===== src/rtl/display_pkg.sv =====
// Default 640x480p60 timing values and a bundle type so other display modes can be added later.
package display_pkg;

    localparam int unsigned CORDW_480P  = 10;
    localparam int unsigned H_RES_480P  = 640;
    localparam int unsigned H_FP_480P   = 16;
    localparam int unsigned H_SYNC_480P = 96;
    localparam int unsigned H_BP_480P   = 48;
    localparam int unsigned V_RES_480P  = 480;
    localparam int unsigned V_FP_480P   = 10;
    localparam int unsigned V_SYNC_480P = 2;
    localparam int unsigned V_BP_480P   = 33;
    localparam bit          H_POL_480P  = 1'b0;
    localparam bit          V_POL_480P  = 1'b0;

    typedef struct packed {
        logic [15:0] h_res;
        logic [15:0] h_fp;
        logic [15:0] h_sync;
        logic [15:0] h_bp;
        logic [15:0] v_res;
        logic [15:0] v_fp;
        logic [15:0] v_sync;
        logic [15:0] v_bp;
    } display_timing_t;

    localparam display_timing_t TIMING_480P = '{
        h_res:  16'd640, h_fp: 16'd16, h_sync: 16'd96, h_bp: 16'd48,
        v_res:  16'd480, v_fp: 16'd10, v_sync: 16'd2,  v_bp: 16'd33
    };

    function automatic int unsigned axis_total(input int unsigned res, input int unsigned fp,
                                               input int unsigned sync, input int unsigned bp);
        return res + fp + sync + bp;
    endfunction

endpackage


===== src/rtl/display_timings_480p_if.sv =====
// Pixel-coordinate and sync bundle from the timing generator to colour logic and VGA pins.
interface display_timings_480p_if
    import display_pkg::*;
#(
    parameter int unsigned CORDW = CORDW_480P
);
    logic [CORDW-1:0] sx;
    logic [CORDW-1:0] sy;
    logic             hsync;
    logic             vsync;
    logic             de;
    logic             line;
    logic             frame;

    modport master (output sx, sy, hsync, vsync, de, line, frame);
    modport slave  (input  sx, sy, hsync, vsync, de, line, frame);
endinterface


===== src/rtl/display_axis.sv =====
// One raster axis: wrapping position counter plus active/sync window flags of the next position.
module display_axis
    import display_pkg::*;
#(
    parameter int unsigned CORDW = CORDW_480P,
    parameter int unsigned RES   = H_RES_480P,
    parameter int unsigned FP    = H_FP_480P,
    parameter int unsigned SYNC  = H_SYNC_480P,
    parameter int unsigned BP    = H_BP_480P
) (
    input  logic             clk_i,
    input  logic             rst_i,
    input  logic             en_i,
    output logic [CORDW-1:0] pos_o,
    output logic             wrap_o,
    output logic             active_d_o,
    output logic             sync_d_o
);
    localparam int unsigned TOTAL = axis_total(RES, FP, SYNC, BP);

    if (TOTAL > (1 << CORDW)) begin : g_cordw_check
        $error("display_axis: CORDW too narrow for axis total");
    end

    localparam logic [CORDW-1:0] LAST     = CORDW'(TOTAL - 1);
    localparam logic [CORDW-1:0] ACT_END  = CORDW'(RES);
    localparam logic [CORDW-1:0] SYNC_ON  = CORDW'(RES + FP);
    localparam logic [CORDW-1:0] SYNC_OFF = CORDW'(RES + FP + SYNC);

    logic [CORDW-1:0] pos_d, pos_q;

    assign wrap_o = (pos_q == LAST);

    // Reset parks the counter on the last position so the first live cycle is position 0.
    always_comb begin
        pos_d = pos_q;
        if (rst_i) begin
            pos_d = LAST;
        end else if (en_i) begin
            pos_d = wrap_o ? '0 : pos_q + 1'b1;
        end
    end

    always_ff @(posedge clk_i) begin
        pos_q <= pos_d;
    end

    assign pos_o      = pos_q;
    assign active_d_o = (pos_d < ACT_END);
    assign sync_d_o   = (pos_d >= SYNC_ON) && (pos_d < SYNC_OFF);

endmodule


===== src/rtl/display_timings_480p.sv =====
// Free-running 800x525 raster timing generator; every output describes the same pixel (sx,sy).
module display_timings_480p
    import display_pkg::*;
#(
    parameter int unsigned CORDW  = CORDW_480P,
    parameter int unsigned H_RES  = H_RES_480P,
    parameter int unsigned H_FP   = H_FP_480P,
    parameter int unsigned H_SYNC = H_SYNC_480P,
    parameter int unsigned H_BP   = H_BP_480P,
    parameter int unsigned V_RES  = V_RES_480P,
    parameter int unsigned V_FP   = V_FP_480P,
    parameter int unsigned V_SYNC = V_SYNC_480P,
    parameter int unsigned V_BP   = V_BP_480P,
    parameter bit          H_POL  = H_POL_480P,
    parameter bit          V_POL  = V_POL_480P
) (
    input  logic                   clk_pix,
    input  logic                   rst,
    display_timings_480p_if.master disp_if
);
    logic [CORDW-1:0] h_pos, v_pos;
    logic             h_wrap, v_wrap;
    logic             h_active_d, v_active_d;
    logic             h_sync_d, v_sync_d;

    display_axis #(
        .CORDW(CORDW), .RES(H_RES), .FP(H_FP), .SYNC(H_SYNC), .BP(H_BP)
    ) u_h_axis (
        .clk_i      (clk_pix),
        .rst_i      (rst),
        .en_i       (1'b1),
        .pos_o      (h_pos),
        .wrap_o     (h_wrap),
        .active_d_o (h_active_d),
        .sync_d_o   (h_sync_d)
    );

    // Vertical steps only on the horizontal wrap, so vsync changes at line boundaries.
    display_axis #(
        .CORDW(CORDW), .RES(V_RES), .FP(V_FP), .SYNC(V_SYNC), .BP(V_BP)
    ) u_v_axis (
        .clk_i      (clk_pix),
        .rst_i      (rst),
        .en_i       (h_wrap),
        .pos_o      (v_pos),
        .wrap_o     (v_wrap),
        .active_d_o (v_active_d),
        .sync_d_o   (v_sync_d)
    );

    logic de_q, line_q, frame_q, hsync_q, vsync_q;

    // A wrap this cycle means the next pixel sits at sx==0 (and sy==0 when both wrap).
    always_ff @(posedge clk_pix) begin
        if (rst) begin
            de_q    <= 1'b0;
            line_q  <= 1'b0;
            frame_q <= 1'b0;
            hsync_q <= ~H_POL;
            vsync_q <= ~V_POL;
        end else begin
            de_q    <= h_active_d && v_active_d;
            line_q  <= h_wrap;
            frame_q <= h_wrap && v_wrap;
            hsync_q <= h_sync_d ? H_POL : ~H_POL;
            vsync_q <= v_sync_d ? V_POL : ~V_POL;
        end
    end

    assign disp_if.sx    = h_pos;
    assign disp_if.sy    = v_pos;
    assign disp_if.de    = de_q;
    assign disp_if.line  = line_q;
    assign disp_if.frame = frame_q;
    assign disp_if.hsync = hsync_q;
    assign disp_if.vsync = vsync_q;

endmodule


===== src/flat_wrapper.sv =====
// flat-port wrapper written by rule: the top's interface ports become plain ports
module display_timings_480p_flat import display_pkg::*;
#(
    parameter int unsigned CORDW  = CORDW_480P,
    parameter int unsigned H_RES  = H_RES_480P,
    parameter int unsigned H_FP   = H_FP_480P,
    parameter int unsigned H_SYNC = H_SYNC_480P,
    parameter int unsigned H_BP   = H_BP_480P,
    parameter int unsigned V_RES  = V_RES_480P,
    parameter int unsigned V_FP   = V_FP_480P,
    parameter int unsigned V_SYNC = V_SYNC_480P,
    parameter int unsigned V_BP   = V_BP_480P,
    parameter bit          H_POL  = H_POL_480P,
    parameter bit          V_POL  = V_POL_480P
)
  (clk_pix, rst, disp_if_sx, disp_if_sy, disp_if_hsync, disp_if_vsync, disp_if_de, disp_if_line, disp_if_frame);
  display_timings_480p_if #(.CORDW(CORDW)) disp_if_i ();
  input  logic clk_pix;
  input  logic rst;
  output wire logic [$bits(disp_if_i.sx)-1:0] disp_if_sx;
  output wire logic [$bits(disp_if_i.sy)-1:0] disp_if_sy;
  output wire logic [$bits(disp_if_i.hsync)-1:0] disp_if_hsync;
  output wire logic [$bits(disp_if_i.vsync)-1:0] disp_if_vsync;
  output wire logic [$bits(disp_if_i.de)-1:0] disp_if_de;
  output wire logic [$bits(disp_if_i.line)-1:0] disp_if_line;
  output wire logic [$bits(disp_if_i.frame)-1:0] disp_if_frame;
  assign disp_if_sx = disp_if_i.sx;
  assign disp_if_sy = disp_if_i.sy;
  assign disp_if_hsync = disp_if_i.hsync;
  assign disp_if_vsync = disp_if_i.vsync;
  assign disp_if_de = disp_if_i.de;
  assign disp_if_line = disp_if_i.line;
  assign disp_if_frame = disp_if_i.frame;
  display_timings_480p #(.CORDW(CORDW), .H_RES(H_RES), .H_FP(H_FP), .H_SYNC(H_SYNC), .H_BP(H_BP), .V_RES(V_RES), .V_FP(V_FP), .V_SYNC(V_SYNC), .V_BP(V_BP), .H_POL(H_POL), .V_POL(V_POL)) u_core (.clk_pix(clk_pix), .rst(rst), .disp_if(disp_if_i));
endmodule

===== config.mk =====
export PLATFORM = asap7
export DESIGN_NAME = display_timings_480p_flat
export DESIGN_NICKNAME = d
export VERILOG_FILES = /design/src/rtl/display_pkg.sv /design/src/rtl/display_timings_480p_if.sv /design/src/rtl/display_axis.sv /design/src/rtl/display_timings_480p.sv /design/src/flat_wrapper.sv
export SDC_FILE = /design/constraint.sdc
export NUM_CORES = 1
export LEC_CHECK = 0
export ABC_AREA = 1
export BUFFER_PORTS_ARGS = -buffer_cell BUFx2_ASAP7_75t_R
export CAP_MARGIN = 20
export CORE_ASPECT_RATIO = 0.7
export CORE_MARGIN = 0.75
export CORE_UTILIZATION = 45
export CORNER = WC
export CTS_BUF_LIST = BUFx8_ASAP7_75t_R
export DETAILED_ROUTE_END_ITERATION = 12
export GPL_TIMING_DRIVEN = 0
export PLACE_DENSITY = 0.64
export SLEW_MARGIN = 20
export SYNTH_ARGS = -nofsm -noshare
export SYNTH_HDL_FRONTEND = slang
export SYNTH_HIERARCHICAL = 1
export SYNTH_MINIMUM_KEEP_SIZE = 0
export SYNTH_SLANG_ARGS = --single-unit

===== constraint.sdc =====
# times in ps, capacitances in fF
create_clock -name clk_pix -period 1030 [get_ports clk_pix]
set_input_delay 103 -clock clk_pix [delete_from_list [all_inputs] [get_ports clk_pix]]
set_output_delay 103 -clock clk_pix [all_outputs]
set_load 2 [all_outputs]

Word-level counts from Yosys, hierarchy flattened
Cells that the tools add are included.
Widths: inputs -> output; s select.
{"block": "totals", "regBits": 25, "in_bits": 2}
{"block": "classes", "n_addsub": 2, "n_lt_le_gt_ge": 6, "eq_ne": 2, "mux": 7, "n_reduce_logical": 4}
{"op": "$mux 10", "count": 5}
{"op": "$add 10x1->10 const B", "count": 2}
{"op": "$eq 10x10->1 const B", "count": 2}
{"op": "$lt 10x10->1 const B", "count": 2}
{"op": "$lt 10x9->1 const B", "count": 2}
{"op": "$ge 10x10->1 const B", "count": 1}
{"op": "$ge 10x9->1 const B", "count": 1}
{"op": "$logic_and 1x1->1", "count": 4}
{"op": "$mux 1", "count": 2}

Depth between registers and ports, before layout
Gate-level depths: netlist of the first run.
{"block": "logic_depth", "ltp_word": 7, "ltp_mapped": 13, "ltp_nobuf": 13}

Hierarchy
The synthesis of the first run kept the hierarchy.
{"module": "display_axis at u_core.u_h_axis", "instances": 1, "cells_per_inst": 98, "area_per_inst_um2": 11.868}
{"module": "display_axis at u_core.u_v_axis", "instances": 1, "cells_per_inst": 82, "area_per_inst_um2": 10.191}
{"module": "display_timings_480p", "instances": 1, "cells_per_inst": 19, "area_per_inst_um2": 2.464}

Worst setup path after synthesis of the first run
Ideal clock, no wire load.
{"block": "synth_timing", "kind": "register to register", "startpoint": "reg u_core.u_h_axis.pos_q[1], in the netlist u_core/u_h_axis/pos_o[1]", "endpoint": "reg u_core.vsync_q, in the netlist u_core/disp_if.vsync", "setup_time_ps": 30.0, "t_arrival_ps": 550.7, "setup_slack_ps": 449.3, "path_stages_with_launch": 12, "n_path_buf": 0, "path_cell_list": "DFFHQNx1 -> NOR2x2 -> AND3x1 -> AND5x1 -> INVx3 -> OR3x2 -> NOR2x2 -> AND3x1 -> OAI21x1 -> NAND2x1 -> NOR2x1 -> NAND2x1"}
{"block": "synth_between", "elab_chain_len": 6}
{"element": "start, declared", "line": "display_axis.sv:30", "text": "logic [CORDW-1:0] pos_d, pos_q;"}
{"element": "start signal, assigned", "line": "display_axis.sv:45", "text": "pos_q <= pos_d;"}
{"element": "$eq 10x10->1 *", "line": "display_axis.sv:32", "text": "assign wrap_o = (pos_q == LAST);"}
{"element": "net u_core.h_wrap", "line": "display_timings_480p.sv:22", "text": "logic h_wrap, v_wrap;"}
{"element": "$mux 10 *", "line": "display_axis.sv:39", "text": "end else if (en_i) begin"}
{"element": "$mux 10 *", "line": "display_axis.sv:37", "text": "if (rst_i) begin"}
{"element": "$ge 10x9->1 or $lt 10x9->1 (tied branches)", "line": "display_axis.sv:50", "text": "assign sync_d_o = (pos_d >= SYNC_ON) && (pos_d < SYNC_OFF);"}
{"element": "$logic_and 1x1->1 *", "line": "display_axis.sv:50"}
{"element": "net u_core.v_sync_d", "line": "display_timings_480p.sv:24", "text": "logic h_sync_d, v_sync_d;"}
{"element": "$mux 1 *", "line": "display_timings_480p.sv:66", "text": "vsync_q <= v_sync_d ? V_POL : ~V_POL;"}
{"element": "end signal, assigned", "line": "display_timings_480p.sv:60", "text": "vsync_q <= ~V_POL;"}
{"element": "end signal, assigned", "line": "display_timings_480p.sv:66"}
{"element": "end, declared", "line": "display_timings_480p.sv:51", "text": "logic de_q, line_q, frame_q, hsync_q, vsync_q;"}
The timed path passes the listed nets; every way through them passes the cells marked *.
A chain may end at the register's enable or synchronous reset.

Final worst setup path of the first run
{"block": "layout_timing", "startpoint": "reg u_core.u_h_axis.pos_q[1], in the netlist u_core/u_h_axis/pos_o[1]", "endpoint": "reg u_core.de_q, in the netlist u_core/disp_if.de"}
{"block": "layout_between", "elab_chain_len": 5}
{"element": "$eq 10x10->1", "line": "display_axis.sv:32"}
{"element": "net u_core.h_wrap", "line": "display_timings_480p.sv:22"}
{"element": "$mux 10", "line": "display_axis.sv:39"}
{"element": "$mux 10", "line": "display_axis.sv:37"}
{"element": "net u_core.u_v_axis.pos_d[9]", "line": "display_axis.sv:30"}
{"element": "$lt 10x9->1", "line": "display_axis.sv:49", "text": "assign active_d_o = (pos_d < ACT_END);"}
{"element": "net u_core.v_active_d", "line": "display_timings_480p.sv:23", "text": "logic h_active_d, v_active_d;"}
{"element": "$logic_and 1x1->1", "line": "display_timings_480p.sv:62", "text": "de_q <= h_active_d && v_active_d;"}
{"element": "end signal, assigned", "line": "display_timings_480p.sv:62"}
{"element": "end, declared", "line": "display_timings_480p.sv:51"}
The timed path passes the listed nets, and every way through them passes these cells.

==> results of run 1 <==
-- cell families after synthesis --
group | share of synthesized area
compound gates | 0.155
simple gates | 0.417
xor+xnor | 0.0262
buf+inv | 0.103
flops | 0.297
other cells | 0.00178
-- worst max-delay path: stages, from the launching register on --
cell and delay (ps):
DFFHQNx1 103, NOR2x2 55, AND3x1 51, AND5x1 113, INVx3 34, OR3x2 69, NOR2x2 26, AND3x1 42
OAI21x1 26, NAND2x2 31, NOR2x2 21, NAND2x1 19, NOR2x1 17
-- power groups by stage --
stage | clock [W] | sequential (W) | combinational (W)
6_report | 0.0000147 | 0.0000299 | 0.0000304
5_1_grt | 0.0000156 | 0.0000301 | 0.0000321
4_1_cts | 0.0000151 | 0.0000299 | 0.0000307
3_5_place_dp | 0 | 0.0000307 | 0.0000306
3_3_place_gp | 0 | 0.0000307 | 0.0000306
2_1_floorplan | 0 | 0.0000304 | 0.0000258
-- sequential cells by signal (all words and copies together), names as in the netlist --
register and cells:
u_core/u_v_axis/pos_o 10, u_core/disp_if.line 1, u_core/disp_if.de 1, u_core/disp_if.vsync 1, u_core/disp_if.hsync 1, u_core/disp_if.frame 1, u_core/u_h_axis/pos_o 10
-- through the flow --
| stage | power (W) | util | setup slack [ps] |
|---|---|---|---|
| floorplan | 0.0000562 | - | 449 |
| global placement | 0.0000613 | 0.532 | 417 |
| detailed placement | 0.0000613 | 0.532 | 412 |
| CTS | 0.0000757 | 0.543 | 411 |
| global route | 0.0000778 | 0.543 | 392 |
| finish | 0.0000750 | 0.543 | 414 |
-- layer usage --
metal	global-route usage	part of all wire	vias to the layer above
M2	0.158	0.52	783
M7	0	0	-
M1	-	-	663
M5	0.0166	0.037	0
M6	0	0	0
M4	0.0211	0.056	19
M3	0.103	0.38	59
-- final cells by class --
class	count	area (um^2)
sequential	25	7.29
timing repair buffer	26	1.90
clock inverter	1	0.0437
tap	44	1.28
clock buffer	3	0.525
buffer	4	0.437
inverter	42	2.08
tie	4	0.175
multi-input combinational	127	14.7
fill	293	23.9
-- cell usage in the layout (no fill, tap or decap), types with 2 or more instances in the layout --
cell type,Yosys,routed
XOR2x2,4,4
NOR3x1,3,3
INVx1,30,31
BUFx8,0,3
AOI21x1,12,12
INVx2,8,8
INVx3,3,3
NAND3x2,4,4
BUFx6f,2,2
OAI21x1,12,12
AO21x1,7,7
BUFx2,2,28
DFFHQNx1,25,25
NOR2x2,12,12
AND3x1,4,4
NOR2x1,21,21
TIEHIx1,1,4
NAND3x1,5,5
AND2x2,4,4
NAND2x2,4,4
NAND2x1,28,28
-- final timing paths --
check / end / slack [ps] / depth (start not counted)
setup / recovery: u_core/disp_if.de / 414 / 12
hold / removal: u_core/disp_if.de / 80 / 2
setup reg to reg: u_core/disp_if.de / 414 / 12
hold reg to reg: u_core/u_v_axis/pos_o[7] / 104 / 1
==> impl_metrics.toml, run 1 <==
[power_and_ir_drop]
power_frac_comb = 0.406
power.static_leakage_nw = 333
sequentialPowerShare = 0.399
power.density_cell_area_nw_per_um2 = 2640
power_switching_w = 0.0000284
clock_power_share = 0.196
irDropWorstVdd_mv = 1.07
internal-power_w = 0.0000463
swShare = 0.378

[clocking]
tritoncts_num_sinks = 25
worst_skew_pair.late_latency_ps = 65
post_cts_resized = 0
cts_made_buffers = 3
cts_root_buf = "BUFx8"
clk_pin_slew_ps = 25
tritoncts = "done"
ctsLongestPathBuffers = 2
cts.htree.levels = 1
cts_setup_buffers = 0
cts_hold_repair.buffers = 0

[placement]
placedCellCount = 272
gp_congestion = 0.547
placedInstanceArea_um2 = 27.8
detailed_placement_hpwl_um = 320
place.port_buffers = 26

[detailed_routing]
detail_route.iter0.violations = 24
remaining_drc_errors = 0
wl_m2_um = 196
via_per_inst = 5.52
detailroute.via_count = 1524
m4WireLength_um = 21
route.final.wire_length_um = 377
antenna_violating_nets_post_route = 0
drt-pass1-iter-count = 2
avgRoutedWirePerCell_um = 1.37
m3_length_um = 145

[final_layout]
layoutNonFillerInstCount = 276
finalNetCount = 235
drive_above_1_share = 0.336
final_design_area_no_fill_um2 = 28.4
area_growth_pct = 15.8
diodes = 0

[outcome]
result_of_the_run = "completed"

[sta]
max_slew_margin = 0.531
hold_slack_ps = 79.6
post-route-period-util = 0.598
fin_skew_ps = 3.17
fin_setup_tns_ps = 0
slew_violations = 0
grt_setup_unrepaired = "no"
timing.final.setup_violations = 0
achievable-frequency_mhz = 1620
layout_min_cycle_time_ps = 616
worst-slew-pin-transition_ps = 150
timing_hold_violations_final = 0

[critical_path]
cp_data_required_time_ps = 1091
critPathKind = "reg2reg"
critPathCaptureType = "register"
crit_path_start_kind = "register"
reg2reg_from = "u_core/u_h_axis/pos_o[1]"
crit_start = "u_core/u_h_axis/pos_o[1]"
arrival_ps = 677
critPathMaxFanout = 8

[global_routing]
vias_in_the_first_global_route = 1408
total_grt_usage = 0.0612
grt_first_pass_wirelength_um = 619
largest_net_degree_at_the_start_of_global_routing = 14
grt_overflow = 0

[logic_synthesis]
post_synthesis_sequential_element_count = 25
async_reset_ff_frac = 0
yosys.area.top_type_share = 0.297
sequential_element_share_of_the_synthesized_area = 0.297
syn_avg_cell_area_um2 = 0.123
synthesis.yosys.warnings = 35
ys_types = 28
synth.most_common_cell = "INVx1"
yosys-top-cells-area = "DFFHQNx1 (30%), NAND2x1 (10%), NOR2x1 (7.5%)"
synthesis.instances = 199
synth.cell_area_um2 = 24.5
synth_top_flop_cell = "DFFHQNx1"
netlist_top_cells_count = "INVx1 (30), NAND2x1 (28), DFFHQNx1 (25), NOR2x1 (21)"
yosysTopAreaCell = "DFFHQNx1"

[die]
die_area_um2 = 79.2
die-width_um = 10.3
io_pins = 27
die-height_um = 7.68
floorplan.rows = 22
fp.coreArea_um2 = 52.3
floorplan.initialDensity = 0.469

[hold_path]
worst_hold_path_type = "in2reg"
worst_hold_path_startpoint = "rst"

[flow_run]
max_cap_viol_count = 0
Note: power is estimated with default switching activity, not from simulation.
==> run 2: changes to the inputs <==
PLACE_DENSITY = 0.66   (was 0.64)
clock period = 520 ps   (was 1030 ps; I/O delays follow)
==> run 2 against run 1 <==
Register-to-register slack got worse by 400 ps. Via count rose by 8.5%. Fmax rose by 21%. Die area did not move. Largest power group unchanged.
==> impl_metrics.toml, run 2 (synthesis gave the netlist of run 1 again) <==
[clocking]
cts_made_buffers = 3
cts_hold_repair.buffers = 0
clk_pin_slew_ps = 27
post_cts_resized = 0
worst_skew_pair.late_latency_ps = 66
ctsLongestPathBuffers = 2
cts_root_buf = "BUFx8"
cts.htree.levels = 1
tritoncts_num_sinks = 25
tritoncts = "done"

[power_and_ir_drop]
power.static_leakage_nw = 354
power.density_cell_area_nw_per_um2 = 5190
irDropWorstVdd_mv = 2.14

[critical_path]
crit_path_start_kind = "register"
critPathMaxFanout = 4
critPathCaptureType = "register"
reg2reg_from = "u_core/u_h_axis/pos_o[1]"
worst_path_dominant_cell_family = "simple AND/OR/NAND/NOR gates"
crit_buf_inv = 1
cp_data_required_time_ps = 579
crit_start = "u_core/u_h_axis/pos_o[1]"
delay_contributed_by_the_slowest_stage_of_the_critical_path_ps = 96
cell_breakdown_of_the_critical_path = "NOR2x2 -> AND3x1 -> AND5x2 -> INVx3 -> OR3x2 -> NOR2x2 -> AND3x1 -> OAI21x1 -> NAND2x2 -> NOR2x2 -> NAND2x1 -> NOR2x1"
timing.critical_path.mode_cell = "NOR2x2"
worst_path_max_delay_cell = "DFFHQNx1"
arrival_ps = 566
critPathKind = "reg2reg"

[placement]
detailed_placement_hpwl_um = 329
gp_congestion = 0.557
placedCellCount = 272
place.port_buffers = 26

[detailed_routing]
avgRoutedWirePerCell_um = 1.44
detail_route.iter0.violations = 16
antenna_violating_nets_post_route = 0
remaining_drc_errors = 0
route.final.wire_length_um = 419
drt-pass1-iter-count = 2
via_per_inst = 5.70
detailroute.via_count = 1653

[sta]
slew_violations = 0
hold_slack_ps = 28.4
grt_setup_unrepaired = "yes"
worst-slew-pin-transition_ps = 148
layout_min_cycle_time_ps = 507
timing_hold_violations_final = 0
fin_skew_ps = 3.07
max_slew_margin = 0.538
timing.final.setup_violations = 0
achievable-frequency_mhz = 1970
post-route-period-util = 0.975

[final_layout]
fin_util = 0.566
area_growth_pct = 20.7
layoutNonFillerInstCount = 290
final_cell_mix = "BUFx2 (42), INVx1 (30), NAND2x1 (28)"
mostFrequentLayoutCell = "BUFx2"
finalNetCount = 249
drive_above_1_share = 0.382
diodes = 0

[die]
die-height_um = 7.68
floorplan.initialDensity = 0.469
fp.coreArea_um2 = 52.3
die-width_um = 10.3
floorplan.rows = 22
die_area_um2 = 79.2
io_pins = 27

[hold_path]
worst_hold_path_startpoint = "rst"
worst_hold_path_type = "in2reg"

[global_routing]
total_grt_usage = 0.0677
grt_first_pass_wirelength_um = 685
grt_overflow = 0
largest_net_degree_at_the_start_of_global_routing = 15
vias_in_the_first_global_route = 1485

[outcome]
result_of_the_run = "completed"

[flow_run]
max_cap_viol_count = 0
==> run 2: changes by cell type in the layout (fill, tap and decap cells not counted), sizes merged <==
cell  change
BUF      +14
==> run 2: worst paths after layout <==
path,end,slack (ps),cells past startpoint
setup / recovery,u_core/disp_if.de,13,12
hold / removal,u_core/disp_if.frame,28,2
setup reg to reg,u_core/disp_if.de,13,12
hold reg to reg,u_core/u_v_axis/pos_o[7],106,1
==> run 2: timing repair <==
item                                   in CTS  in global routing
endpoints found under the hold margin       0                  0
setup buffers                               7                  7
setup endpoints to repair                   3                  2
pin swaps                                   1                  4
==> run 2: power by group <==
part | total, W | switching [W] | internal (W) | leakage [nW]
Clock | 0.0000303 | 0.0000145 | 0.0000158 | 10.6
Combinational | 0.0000652 | 0.0000394 | 0.0000256 | 270
Sequential | 0.0000582 | 0.00000499 | 0.0000531 | 73.4
Total | 0.000154 | 0.0000588 | 0.0000946 | 354
==> run 2: stage by stage <==
stage / total power [W] / setup WS (ps) / cell area (um^2) / setup TNS (ps)
detailed placement: 0.000122 / -58.0 / 28.0 / -133
global placement: 0.000121 / -58.1 / 28.0 / -134
floorplan: 0.000112 / -21.5 / 24.8 / -42.1
CTS: 0.000153 / 0.117 / 29.1 / 0
finish: 0.000154 / 13.0 / 29.6 / 0
global route: 0.000159 / -6.11 / 29.6 / -6.11
==> run 2: layer usage <==
metal / GRT usage / wire, um / share of wire
M6: 0 / 0 / 0
M3: 0.112 / 170 / 0.41
M7: 0 / 0 / 0
M5: 0.0188 / 14 / 0.033
M4: 0.0196 / 24 / 0.057
M2: 0.180 / 210 / 0.50
==> run 2: worst reg2reg max path, stage delays in order, from the launching register on <==
cell and delay (ps):
DFFHQNx1 96, NOR2x2 26, AND3x1 45, AND5x2 70, INVx3 18, OR3x2 64
NOR2x2 26, AND3x1 42, OAI21x1 26, NAND2x2 30, NOR2x2 22, NAND2x1 20
NOR2x1 17
==> run 2: final cells by class <==
type	instances	area [um^2]
Clock buffer	3	0.525
Multi-Input combinational cell	127	14.8
Sequential cell	25	7.29
Clock inverter	1	0.0583
Buffer	4	0.437
Fill cell	309	22.7
Tie cell	4	0.175
Timing Repair Buffer	40	2.92
Inverter	42	2.08
Tap cell	44	1.28
